==> src/rtl/tinyqv_slice_pkg.sv <==
// -----------------------------------------------------------------------------
// tinyqv_slice_pkg
// Shared definitions for the slice sequencer: FSM state encoding and the
// helpers that derive slice count / slice counter width from the data and
// slice widths.
// -----------------------------------------------------------------------------
package tinyqv_slice_pkg;

    typedef enum logic [1:0] {
        ST_IDLE = 2'd0,
        ST_RUN  = 2'd1,
        ST_DONE = 2'd2
    } state_t;

    // Number of slices in one operand.
    function automatic int calc_nslice(input int data_w, input int slice_w);
        return data_w / slice_w;
    endfunction

    // Width of the slice index counter.
    function automatic int calc_cnt_w(input int data_w, input int slice_w);
        return $clog2(data_w / slice_w);
    endfunction

endpackage

==> src/rtl/tinyqv_slice_shreg.sv <==
// -----------------------------------------------------------------------------
// tinyqv_slice_shreg
// Per-channel parallel-load slice shift register. The operand is loaded in
// parallel and rotated right by one slice per shift, so after a full pass it
// is back in its loaded position and o_slice again shows slice 0. A parallel
// copy of the operand allows an aborted pass to snap back to slice 0.
//
// Ports:
//   clk, rstn   clock, async active-low reset
//   i_load      parallel load of i_data (operand accept)
//   i_shift     advance by one slice (RUN cycle)
//   i_restore   return to the loaded operand (abort)
//   i_data      operand
//   o_slice     current (lowest) slice
// -----------------------------------------------------------------------------
module tinyqv_slice_shreg #(
    parameter int DATA_W  = 32,
    parameter int SLICE_W = 4
) (
    input  logic               clk,
    input  logic               rstn,
    input  logic               i_load,
    input  logic               i_shift,
    input  logic               i_restore,
    input  logic [DATA_W-1:0]  i_data,
    output logic [SLICE_W-1:0] o_slice
);

    logic [DATA_W-1:0] r_op;
    logic [DATA_W-1:0] r_sh;

    always_ff @(posedge clk or negedge rstn) begin
        if (!rstn) begin
            r_op <= '0;
            r_sh <= '0;
        end else if (i_load) begin
            r_op <= i_data;
            r_sh <= i_data;
        end else if (i_restore) begin
            r_sh <= r_op;
        end else if (i_shift) begin
            // rotate so the operand returns to slice 0 after NSLICE shifts
            r_sh <= {r_sh[SLICE_W-1:0], r_sh[DATA_W-1:SLICE_W]};
        end
    end

    assign o_slice = r_sh[SLICE_W-1:0];

endmodule

==> src/rtl/tinyqv_slice_seq.sv <==
// -----------------------------------------------------------------------------
// tinyqv_slice_seq
// Serialises N_CH operands slice by slice (LSB slice first) to a consumer,
// collects the consumer's result slice each cycle and presents the assembled
// result with a valid/ready handshake. Fixed latency: accept at T, RUN for
// T+1..T+NSLICE, out_valid from T+NSLICE+1. Back-to-back accept from DONE.
//
// Ports:
//   clk, rstn                 clock, async active-low reset
//   in_valid/in_ready/in_data operand set handshake (channel c at c*DATA_W)
//   abort                     cancel the operation in RUN
//   slice_out                 current slice per channel
//   slice_idx                 current slice index
//   slice_active/first/last   RUN-cycle flags
//   res_slice_in              consumer result slice for the current index
//   out_valid/out_ready       result handshake
//   out_data                  assembled result
// -----------------------------------------------------------------------------
module tinyqv_slice_seq
    import tinyqv_slice_pkg::*;
#(
    parameter int DATA_W  = 32,
    parameter int SLICE_W = 4,
    parameter int N_CH    = 3,
    localparam int NSLICE = calc_nslice(DATA_W, SLICE_W),
    localparam int CNT_W  = calc_cnt_w(DATA_W, SLICE_W)
) (
    input  logic                    clk,
    input  logic                    rstn,
    input  logic                    in_valid,
    output logic                    in_ready,
    input  logic [N_CH*DATA_W-1:0]  in_data,
    input  logic                    abort,
    output logic [N_CH*SLICE_W-1:0] slice_out,
    output logic [CNT_W-1:0]        slice_idx,
    output logic                    slice_active,
    output logic                    slice_first,
    output logic                    slice_last,
    input  logic [SLICE_W-1:0]      res_slice_in,
    output logic                    out_valid,
    input  logic                    out_ready,
    output logic [DATA_W-1:0]       out_data
);

    localparam logic [CNT_W-1:0] LAST_IDX = CNT_W'(NSLICE - 1);

    state_t             r_state;
    state_t             w_next;
    logic [CNT_W-1:0]   r_idx;
    logic [DATA_W-1:0]  r_res;
    logic               w_accept;
    logic               w_last;
    logic               w_run;
    logic               w_shift;
    logic               w_restore;

    assign w_run     = (r_state == ST_RUN);
    assign w_last    = (r_idx == LAST_IDX);
    assign w_accept  = in_valid & in_ready;
    assign w_shift   = w_run & ~abort;
    assign w_restore = w_run & abort;

    // ---------------- operand shift registers ----------------
    for (genvar c = 0; c < N_CH; c++) begin : g_ch
        tinyqv_slice_shreg #(
            .DATA_W  (DATA_W),
            .SLICE_W (SLICE_W)
        ) u_shreg (
            .clk       (clk),
            .rstn      (rstn),
            .i_load    (w_accept),
            .i_shift   (w_shift),
            .i_restore (w_restore),
            .i_data    (in_data[c*DATA_W +: DATA_W]),
            .o_slice   (slice_out[c*SLICE_W +: SLICE_W])
        );
    end

    // ---------------- FSM: state register ----------------
    always_ff @(posedge clk or negedge rstn) begin
        if (!rstn) r_state <= ST_IDLE;
        else       r_state <= w_next;
    end

    // ---------------- FSM: next state ----------------
    always_comb begin
        w_next = r_state;
        case (r_state)
            ST_IDLE: if (in_valid) w_next = ST_RUN;
            ST_RUN: begin
                // abort wins over the final slice
                if (abort)       w_next = ST_IDLE;
                else if (w_last) w_next = ST_DONE;
            end
            ST_DONE: if (out_ready) w_next = in_valid ? ST_RUN : ST_IDLE;
            default: w_next = ST_IDLE;
        endcase
    end

    // ---------------- FSM: outputs ----------------
    always_comb begin
        in_ready     = 1'b0;
        out_valid    = 1'b0;
        slice_active = 1'b0;
        slice_first  = 1'b0;
        slice_last   = 1'b0;
        case (r_state)
            ST_IDLE: in_ready = 1'b1;
            ST_RUN: begin
                slice_active = 1'b1;
                slice_first  = (r_idx == '0);
                slice_last   = w_last;
            end
            ST_DONE: begin
                in_ready  = out_ready;
                out_valid = 1'b1;
            end
            default: in_ready = 1'b0;
        endcase
    end

    // ---------------- slice index ----------------
    always_ff @(posedge clk or negedge rstn) begin
        if (!rstn) begin
            r_idx <= '0;
        end else if (w_accept) begin
            r_idx <= '0;
        end else if (w_run) begin
            if (abort || w_last) r_idx <= '0;
            else                 r_idx <= r_idx + CNT_W'(1);
        end
    end

    // ---------------- result assembly ----------------
    always_ff @(posedge clk or negedge rstn) begin
        if (!rstn) begin
            r_res <= '0;
        end else if (w_run && !abort) begin
            for (int s = 0; s < NSLICE; s++) begin
                if (r_idx == CNT_W'(s)) r_res[s*SLICE_W +: SLICE_W] <= res_slice_in;
            end
        end
    end

    assign slice_idx = r_idx;
    assign out_data  = r_res;

endmodule

==> config.mk <==
export PLATFORM = ihp-sg13g2
export DESIGN_NAME = tinyqv_slice_seq
export DESIGN_NICKNAME = d
export VERILOG_FILES = /design/src/rtl/tinyqv_slice_pkg.sv /design/src/rtl/tinyqv_slice_shreg.sv /design/src/rtl/tinyqv_slice_seq.sv
export SDC_FILE = /design/constraint.sdc
export NUM_CORES = 1
export LEC_CHECK = 0
export ABC_AREA = 1
export BUFFER_PORTS_ARGS = -buffer_cell sg13g2_buf_2
export CAP_MARGIN = 10
export CORE_MARGIN = 30
export CORE_UTILIZATION = 60
export CTS_CLUSTER_SIZE = 4
export DETAILED_ROUTE_END_ITERATION = 10
export PLACE_DENSITY_LB_ADDON = 0.1
export SYNTH_ARGS = -nofsm -noshare
export SYNTH_HDL_FRONTEND = slang
export SYNTH_SLANG_ARGS = --single-unit
==> constraint.sdc <==
create_clock -name clk -period 3.26 [get_ports clk]
set_input_delay 0.978 -clock clk [delete_from_list [all_inputs] [get_ports clk]]
set_output_delay 0.978 -clock clk [all_outputs]
set_load 0.01 [all_outputs]
# [Word level (Yosys, flattened, before mapping)]
# Index checks and enable logic that the tools add are counted.
[totals] inputBits=105 word_cells=72 ff_bits=229
[op_classes] eq_ne=12 n_bitwise=4 mux=23 n_reduce_logical=16 add_sub_neg=1
[op_table] operator="$mux W32" count=9
[op_table] operator="$reduce_and A2 Y1" count=8
[op_table] operator="$eq A3 B3 Y1 const B" count=4
[op_table] operator="$mux W3" count=3
[op_table] operator="$mux W2" count=4
[op_table] operator="$eq A3 B2 Y1 const B" count=2
[op_table] operator="$pmux W2 S3" count=1
[op_table] operator="$mux W1" count=5
[op_table] operator="$ne A2 B2 Y1 const B" count=2
[op_table] operator="$add A3 B1 Y3 const B" count=1
[op_table] operator="$and A1 B1 Y1" count=3
[op_table] operator="$eq A3 B1 Y1 const B" count=1
[op_table] operator="$logic_not A3 Y1" count=1
[op_table] operator="$ne A3 B3 Y1 const B" count=1
[op_table] operator="$reduce_and A3 Y1" count=1
[op_table] operator="$reduce_bool A3 Y1" count=1
[op_table] operator="$eq A2 B1 Y1 const B" count=1
[op_table] operator="$eq A2 B2 Y1 const B" count=1
[op_table] operator="$logic_not A2 Y1" count=1
[op_table] operator="$pmux W1 S2" count=1
[op_table] operator="$reduce_bool A2 Y1" count=1
[op_table] operator="$logic_and A1 B1 Y1" count=1
[op_table] operator="$logic_not A1 Y1" count=1
[op_table] operator="$logic_or A1 B1 Y1" count=1
[op_table] operator="$not A1 Y1" count=1

# [Logic depth before layout (Yosys ltp)]
# Gate-level depths: netlist (run 1).
[logic_depth] ltp_word=5 mapped_depth=12

# [Hierarchy]
# Synthesis (run 1) repeated with hierarchy kept, for this count alone.
[unflattened] cells_unflattened=1542 hier_area_um2=21077.9
[by_module_without_submodules] module="tinyqv_slice_shreg" cells_each=451 seq_area_each_um2=3135.3 area_each_um2=6009.3 instances=3
[by_module_without_submodules] module="tinyqv_slice_seq" cells_each=189 seq_area_each_um2=1812.6 area_each_um2=3050.0 instances=1

# [Worst setup path before layout (run 1)]
# Ideal clock, no wire load.
[synth_path] kind="input -> output" start="in out_ready" end="out in_ready" setup_slack_ps=1191 arrival_ps=1091 path_buffers=0 cell_stages=2 cell_sequence="nor2_1 nor2_1"
[synth_via] elab_chain_len=1
[synth_lines] item="from (decl)" line="tinyqv_slice_seq.sv:41" rtl="input logic out_ready,"
[synth_lines] item="$pmux W1 S2" line="tinyqv_slice_seq.sv:107" rtl="case (r_state)"
[synth_lines] item="to (decl)" line="tinyqv_slice_seq.sv:31" rtl="output logic in_ready,"
# Every way passes these cells.

# [Worst setup path after layout (run 1)]
# Same ends and word-level chain as after synthesis.

==> impl_metrics.yaml, run 1 <==
run_status:
  status: "complete, but fails checks"
  violations: "max-fanout violations"
hold_path:
  min_from: "out_data[13]"
  hold_class: "flip-flop to flip-flop"
drt:
  ant_nets: 0
  drt_iter0_markers: 493
  wl_per_cell_microns: 25.1
  wl_metal2_microns: 26300
  wl_metal3_microns: 20600
  wl_metal4_microns: 1400
  drcViolationCount: 0
  wl_microns: 48300
  via_count: 11014
  drt_pass1_iterations: 5
  vias_per_cell: 5.73
layout:
  nFillCells: 1684
  layout-drive-gt1-share: 0.146
  area_growth_pct: 23.1
  fin_nets: 2020
  final_common_cell: "nand2_1"
  n_antenna_cell: 0
  fin_area_sq_um: 27600
  layout_common_cells: "nand2_1 (498), dfrbpq_1 (229), inv_1 (204)"
  fin_cells: 1921
sta:
  finalHoldViolations: 0
  drv_slew: 0
  hold_slack_ps: 284
  drv_fanout: 1
  period_share: 0.697
  finalSetupTns_ps: 0
  setup_viol: 0
  rsz0062_at_grt: "no"
  skew_ps: 6.96
  finalWorstSetupSlack_ps: 986
  slew_headroom: 0.827
  tightestPinTransition_ps: 434
  max_freq_mhz: 440
  layout_min_cycle_time_ps: 2270
pwr:
  peakVddDrop_uv: 8650
  p_leak_nw: 823
  power.density_nw_per_um2: 418
floorplanning:
  design.core.area_sq_um: 37200
  die_w_microns: 253
  die_area_sq_um: 64100
  ioPinCount: 157
  initial_core_util: 0.602
  row_count: 51
  nWellTaps: 0
  die_y_microns: 253
worst_setup_path:
  reg2reg_from: "r_state[0]"
  startpoint_type: "input port"
  end_kind: "output pin"
  reg2reg_slack_ps: 1420
  startpoint: "out_ready"
  setup.worst_path.class: "input port to output pin"
  cp_max_fo: 2
  cp.arrival_ps: 1300
  cp.required_ps: 2280
cts:
  clk_transition_reported_paths_ps: 20
  root_buffer: "buf_8"
  cts_resized: 0
  hold_buffers: 0
  clockBufferDepth: 3
  cts_tree: "built"
  post-cts-setup-buffers: 0
  htree_levels: 4
  clock_latency_ps: 390
  clock_sinks: 229
  cts_made_buffers: 75
yosys:
  synth-simple-area-share: 0.338
  syn_area_sq_um: 22400
  synth_cells: 1614
  ys_ff_latch: 229
  synth_compound_area_frac: 0.0543
  synth_comb_area_leader: "simple AND/OR/NAND/NOR gates"
  synthMuxAreaShare: 0
  synthDistinctLibCells: 21
  synth_area_per_cell_sq_um: 13.9
  yosys_warnings: 1
  yosys.area_share.xor_xnor: 0
  yosysSeqAreaShare: 0.501
  syn_nets: 1719
placed_design:
  placed_cells: 1838
  io_buffers: 156
  dpl_cell_area_sq_um: 23900
  dp_slack_ps: 740
  place_congestion: 0.523
  dp_hpwl_microns: 36500
grt:
  grtUsageTotal: 0.0985
  grt_max_degree: 17
  grt_overflow: 0
  grt_pass1_vias: 11328
  grt_antenna_before_repair: 0
  grt_pass1_wl_microns: 75800
run:
  maxCapViolations: 0
-- final cells by class --
| class | instances | area, sq um | share of cell area |
|---|---|---|---|
| repair buffers | 337 | 2740 | 0.0995 |
| inverters | 209 | 1170 | 0.0424 |
| clock buffers | 81 | 3650 | 0.132 |
| multi-input cells | 1063 | 8780 | 0.318 |
| clock inverters | 2 | 12.7 | 0.000461 |
| flip-flops and latches | 229 | 11200 | 0.407 |
-- critical path, cell delays in order --
cell and delay, ps:
buf_2 70, nor2_1 40, nor2_1 80, buf_2 130
-- cell usage after synthesis, drive strengths merged --
cell    instances  area (sq um)
nand4          96          1050
nor2b         193          1750
nor2          106           777
a21oi           2          18.1
nor3            2          18.1
nand3           6          54.4
dfrbpq        229         11200
buf           113          1230
o21ai         132          1200
and2            1          9.07
nand2         525          3910
inv           209          1170
-- cells by family after synthesis --
family | Yosys count
simple gates | 929
buf+inv | 322
compound gates | 134
flops | 229
-- through the flow --
stage	utilization	power, W
after floorplan	-	0.00621
after global placement	0.643	0.00667
after detailed placement	0.643	0.00672
after CTS	0.741	0.0115
after global routing	0.741	0.0119
final	0.741	0.0115
-- worst paths after layout --
path,end,depth (start not counted)
max,in_ready,4
min,out_data[13],2
max reg2reg,g_ch[1].u_shreg.r_sh[31],10
min reg2reg,out_data[13],2
max in group asynchronous,g_ch[0].u_shreg.r_op[25],4
min in group asynchronous,g_ch[2].u_shreg.r_op[11],2
-- layer usage --
layer   part of all wire  GRT usage
Metal4             0.029   0.000666
Metal2              0.54      0.254
Metal5           0.00017          0
Metal3              0.43      0.150
-- flip-flops by register name (all words and copies together), names as in the netlist --
signal             count
g_ch.u_shreg.r_op     96
g_ch.u_shreg.r_sh     96
out_data              32
r_state                2
slice_idx              3
-- power by group --
part	internal, W	total (W)	switching, W
Clock	0.00357	0.00479	0.00122
Sequential	0.00478	0.00493	0.000148
Combinational	0.000724	0.00180	0.00107
Total	0.00908	0.0115	0.00244
(Power assumes the default switching activity.)
==> inputs of run 2 (changes only) <==
--- a/config.mk
+++ b/config.mk
@@ -9,7 +9,7 @@
 export BUFFER_PORTS_ARGS = -buffer_cell sg13g2_buf_2
 export CAP_MARGIN = 10
 export CORE_MARGIN = 30
-export CORE_UTILIZATION = 60
+export CORE_UTILIZATION = 59
 export CTS_CLUSTER_SIZE = 4
 export DETAILED_ROUTE_END_ITERATION = 10
 export PLACE_DENSITY_LB_ADDON = 0.1
==> constraint.sdc (replaced) <==
create_clock -name clk -period 2.38 [get_ports clk]
set_input_delay 0.714 -clock clk [delete_from_list [all_inputs] [get_ports clk]]
set_output_delay 0.714 -clock clk [all_outputs]
set_load 0.01 [all_outputs]
==> impl_metrics.yaml, run 2 (synthesized netlist as in run 1, its figures left out) <==
layout:
  layout_common_cells: "nand2_1 (498), dfrbpq_1 (229), inv_1 (204)"
  fin_cells: 1937
  area_growth_pct: 23.9
  layout-drive-gt1-share: 0.147
  final_common_cell: "nand2_1"
  fin_nets: 2036
  nFillCells: 1697
  n_antenna_cell: 0
sta:
  layout_min_cycle_time_ps: 1910
  slew_headroom: 0.867
  rsz0062_at_grt: "no"
  skew_ps: 5.33
  finalHoldViolations: 0
  max_freq_mhz: 525
  tightestPinTransition_ps: 335
  period_share: 0.801
  drv_slew: 0
  finalSetupTns_ps: 0
  setup_viol: 0
  drv_fanout: 1
pwr:
  seqPwrFrac: 0.428
  switchingPower_w: 0.00336
  power.density_nw_per_um2: 570
  peakVddDrop_uv: 25500
  swShare: 0.212
  clockPowerShare: 0.415
  p_int_w: 0.0125
  pwr-share-comb: 0.157
  p_leak_nw: 828
worst_setup_path:
  rr_endpoint: "g_ch[2].u_shreg.r_sh[9]"
  cp.arrival_ps: 1190
  cp_max_fo: 6
  startpoint_type: "flip-flop"
  reg2reg_from: "r_state[0]"
  end_kind: "output pin"
  reg2regPathDepth: 9
  reg2reg_slack_ps: 840
  cp.required_ps: 1670
  setup.worst_path.class: "flip-flop to output pin"
drt:
  vias_per_cell: 5.75
  wl_per_cell_microns: 25.1
  wl_microns: 48700
  drt_iter0_markers: 616
  drt_pass1_iterations: 5
  ant_nets: 0
  drcViolationCount: 0
  via_count: 11137
placed_design:
  io_buffers: 156
  dp_hpwl_microns: 36900
  place_congestion: 0.537
  placed_cells: 1854
cts:
  cts_tree: "built"
  cts_made_buffers: 75
  clockBufferDepth: 3
  cts_resized: 0
  root_buffer: "buf_8"
  post-cts-setup-buffers: 0
  hold_buffers: 0
  clock_sinks: 229
  clk_transition_reported_paths_ps: 20
  htree_levels: 4
  clock_latency_ps: 390
grt:
  grt_antenna_before_repair: 0
  grt_overflow: 0
  grtUsageTotal: 0.0988
  grt_max_degree: 17
  grt_pass1_wl_microns: 76200
  grt_pass1_vias: 11237
floorplanning:
  die_area_sq_um: 64900
  initial_core_util: 0.598
  row_count: 51
  ioPinCount: 157
  die_y_microns: 255
  nWellTaps: 0
  die_w_microns: 255
  design.core.area_sq_um: 37500
run:
  maxCapViolations: 0
hold_path:
  min_from: "out_data[24]"
  holdPathStages: 2
  hold_class: "flip-flop to flip-flop"
  min_to: "out_data[24]"
run_status:
  status: "complete, but fails checks"
  violations: "max-fanout violations"
run 2: cell count changes in the layout (fill, tap and decap cells not counted), sizes merged:
cell | before | now
buf | 418 | 434
run 2: worst max-delay path by stage:
| stage | endpoint | cells past startpoint | slack, ps | from |
|---|---|---|---|---|
| 2_1_floorplan | g_ch[1].u_shreg.r_sh[21] | 12 | 800 | out_ready |
| 3_3_place_gp | g_ch[2].u_shreg.r_sh[2] | 12 | 380 | out_ready |
| 3_5_place_dp | g_ch[0].u_shreg.r_sh[26] | 12 | 310 | out_ready |
| 4_1_cts | slice_first | 3 | 460 | r_state[0] |
| 5_1_grt | slice_first | 3 | 400 | r_state[0] |
| 6_report | slice_first | 3 | 470 | r_state[0] |
run 2: area by class of cell:
cell class | count | area (sq um) | share of cell area
repair buffers | 353 | 2920 | 0.105
multi-input cells | 1063 | 8780 | 0.316
flip-flops and latches | 229 | 11200 | 0.404
clock inverters | 2 | 12.7 | 0.000458
inverters | 209 | 1170 | 0.0422
clock buffers | 81 | 3650 | 0.132
run 2: stage by stage:
step | area (sq um) | setup slack (ps) | util | power [W] | hold WS (ps)
after floorplan | 22400 | 801 | - | 0.00850 | 281
after global placement | 24100 | 379 | 0.643 | 0.00917 | 277
after detailed placement | 24100 | 310 | 0.643 | 0.00924 | 281
after CTS | 27700 | 457 | 0.740 | 0.0158 | 289
after global routing | 27700 | 402 | 0.740 | 0.0164 | 297
final | 27700 | 474 | 0.740 | 0.0158 | 284
run 2: layer usage:
layer   wire (microns)  global-route usage
Metal5              23                   0
Metal4            1420            0.000133
Metal3           21200               0.152
Metal2           26000               0.253
run 2: critical path, cell delays in order, from the launching register on:
cell and delay, ps:
dfrbpq_1 260, nand2_2 180, nor3_1 220, buf_2 150
run 2: power groups by stage:
| stage | clock network, W | registers, W | logic [W] |
|---|---|---|---|
| 2_1_floorplan | 0 | 0.00676 | 0.00175 |
| 3_3_place_gp | 0 | 0.00678 | 0.00239 |
| 3_5_place_dp | 0 | 0.00679 | 0.00244 |
| 4_1_cts | 0.00659 | 0.00677 | 0.00249 |
| 5_1_grt | 0.00677 | 0.00683 | 0.00281 |
| 6_report | 0.00657 | 0.00676 | 0.00248 |
==> inputs of run 3 (changes only) <==
--- a/config.mk
+++ b/config.mk
@@ -5,11 +5,11 @@
 export SDC_FILE = /design/constraint.sdc
 export NUM_CORES = 1
 export LEC_CHECK = 0
-export ABC_AREA = 1
+export ABC_AREA = 0
 export BUFFER_PORTS_ARGS = -buffer_cell sg13g2_buf_2
 export CAP_MARGIN = 10
 export CORE_MARGIN = 30
-export CORE_UTILIZATION = 59
+export CORE_UTILIZATION = 52
 export CTS_CLUSTER_SIZE = 4
 export DETAILED_ROUTE_END_ITERATION = 10
 export PLACE_DENSITY_LB_ADDON = 0.1
==> constraint.sdc (replaced) <==
create_clock -name clk -period 1.7 [get_ports clk]
set_input_delay 0.51 -clock clk [delete_from_list [all_inputs] [get_ports clk]]
set_output_delay 0.51 -clock clk [all_outputs]
set_load 0.01 [all_outputs]
==> impl_metrics.yaml, run 3 <==
run_status:
  status: "complete, but fails checks"
  violations: "max-fanout violations"
sta:
  layout_min_cycle_time_ps: 1600
  rsz0062_at_grt: "no"
  setup_viol: 0
  finalHoldViolations: 0
  period_share: 0.938
  hold_slack_ps: 311
  tightestPinTransition_ps: 289
  skew_ps: 7.15
  slew_headroom: 0.885
  drv_slew: 0
  drv_fanout: 1
  max_freq_mhz: 627
  finalSetupTns_ps: 0
grt:
  grt_overflow: 0
  grt_pass1_wl_microns: 58200
  grt_antenna_before_repair: 0
  grt_max_degree: 17
  grtUsageTotal: 0.0769
  grt_pass1_vias: 7832
cts:
  htree_levels: 4
  cts_made_buffers: 75
  cts_tree: "built"
  clk_transition_reported_paths_ps: 20
  root_buffer: "buf_8"
  clock_sinks: 229
  hold_buffers: 0
  clock_latency_ps: 390
  clockBufferDepth: 3
drt:
  ant_nets: 0
  drcViolationCount: 0
  wl_per_cell_microns: 36.4
  drt_iter0_markers: 219
  wl_metal4_microns: 125
  vias_per_cell: 6.37
  wl_microns: 38400
  wl_metal2_microns: 20900
  drt_pass1_iterations: 6
  via_count: 6716
  wl_metal3_microns: 17400
placed_design:
  dpl_cell_area_sq_um: 21800
  place_congestion: 0.548
  dp_hpwl_microns: 29200
  io_buffers: 156
yosys:
  ys_top_cells_by_area: "dfrbpq_1 (56%), mux2_1 (37%), buf_8 (2.5%)"
  synth_cells: 755
  synth_top_area_cell: "dfrbpq_1"
  synth_top_area_frac: 0.557
  synthDistinctLibCells: 26
  synth_commonest_cells: "mux2_1 (416), dfrbpq_1 (229), buf_2 (23)"
  synth_ff_type: "dfrbpq_1"
  synth_most_common_cell: "mux2_1"
  yosys_warnings: 1
  synth_area_per_cell_sq_um: 26.7
  syn_area_sq_um: 20100
  ys_ff_latch: 229
  yosysSeqAreaShare: 0.557
  syn_nets: 860
floorplanning:
  nWellTaps: 0
  die_w_microns: 257
  die_area_sq_um: 66000
  die_y_microns: 257
  ioPinCount: 157
  initial_core_util: 0.522
  row_count: 52
  design.core.area_sq_um: 38600
worst_setup_path:
  reg2reg_slack_ps: 370
  path_common_cell: "buf_2"
  end_kind: "output pin"
  rr_endpoint: "g_ch[0].u_shreg.r_sh[7]"
  reg2regPathDepth: 8
  endpoint: "slice_first"
  slowest_delay_ps: 220
  crit_chain: "nand2b_2, buf_2, nor3_2, buf_2"
  critPathSlowestCell: "dfrbpq_1"
  cp.required_ps: 1190
  startpoint: "r_state[1]"
  setup.worst_path.class: "flip-flop to output pin"
  reg2reg_from: "r_state[1]"
  cp.arrival_ps: 1090
  cp_max_fo: 6
  startpoint_type: "flip-flop"
run:
  maxCapViolations: 0
layout:
  layout_common_cells: "mux2_1 (416), dfrbpq_1 (229), buf_2 (187)"
  layout-drive-gt1-share: 0.281
  fin_area_sq_um: 25500
  area_growth_pct: 26.7
  utilization: 0.661
  final_common_cell: "mux2_1"
  n_antenna_cell: 0
  fin_nets: 1154
pwr:
  peakVddDrop_uv: 18400
  power.density_nw_per_um2: 867
  p_leak_nw: 1080
  p_total_w: 0.0221
hold_path:
  min_from: "out_data[30]"
  hold_class: "flip-flop to flip-flop"
==> run 3: changes by cell type in the layout (fill, tap and decap cells not counted), moves of 100 or more <==
cell / change
buf_1: -103
inv_1: -201
mux2_1: +416
nand2_1: -494
nor2_1: -100
nor2b_1: -190
o21ai_1: -131
==> run 3: how the worst min path moves through the flow <==
stage / endpoint / slack, ps / cells past startpoint
after floorplan: g_ch[1].u_shreg.r_op[0] / 300 / 1
after global placement: slice_idx[1] / 290 / 2
after detailed placement: g_ch[0].u_shreg.r_op[25] / 310 / 1
after CTS: g_ch[2].u_shreg.r_sh[12] / 290 / 2
after global routing: g_ch[1].u_shreg.r_sh[1] / 290 / 2
final: out_data[30] / 310 / 1
==> run 3: cell type report <==
cell class	instances	area [sq um]
repair buffers	288	2670
multi-input cells	452	7950
fillers	1659	13100
inverters	3	21.8
clock inverters	2	12.7
clock buffers	81	3650
flip-flops and latches	229	11200
==> run 3: power by group <==
group          total, W  internal, W  switching, W
Sequential      0.00985      0.00927      0.000579
Clock           0.00914      0.00685       0.00229
Combinational   0.00314      0.00205       0.00110
==> run 3: cells by family (layout without fill, tap and decap cells) <==
family          Yosys count  count (layout)  synth area share
flops                   229             229             0.557
simple gates             30              30            0.0164
buf+inv                  74             374            0.0489
compound gates            6               6           0.00297
mux                     416             416             0.375
==> run 3: worst max-delay path: cells and delay by family (launching register included) <==
| family | cells | cell delay, ps |
|---|---|---|
| flip-flops | 1 | 220 |
| buffers and inverters | 2 | 230 |
| AND/OR/NAND/NOR | 2 | 240 |
==> run 3: stage by stage <==
stage / setup WS (ps) / cells
CTS: 24.3 / 1055
detailed placement: 133 / 969
global route: 7.58 / 1055
floorplan: 387 / 755
global placement: 181 / 969
finish: 105 / 1055
==> run 3: timing repair <==
item / 4_1_cts / 5_1_grt
setup buffers: 3 / 0
resized for setup: 0 / 5
setup endpoints to repair: 2 / 3
endpoints found under the hold margin: 0 / 0
cloned: 0 / 0
==> run 3: per-layer routing <==
metal   GRT usage  vias up  share of wire
Metal5          0        -              0
Metal4          0        0         0.0033
Metal3      0.125       31           0.45
Metal2      0.189     3173           0.54
Metal1          -     3512              -
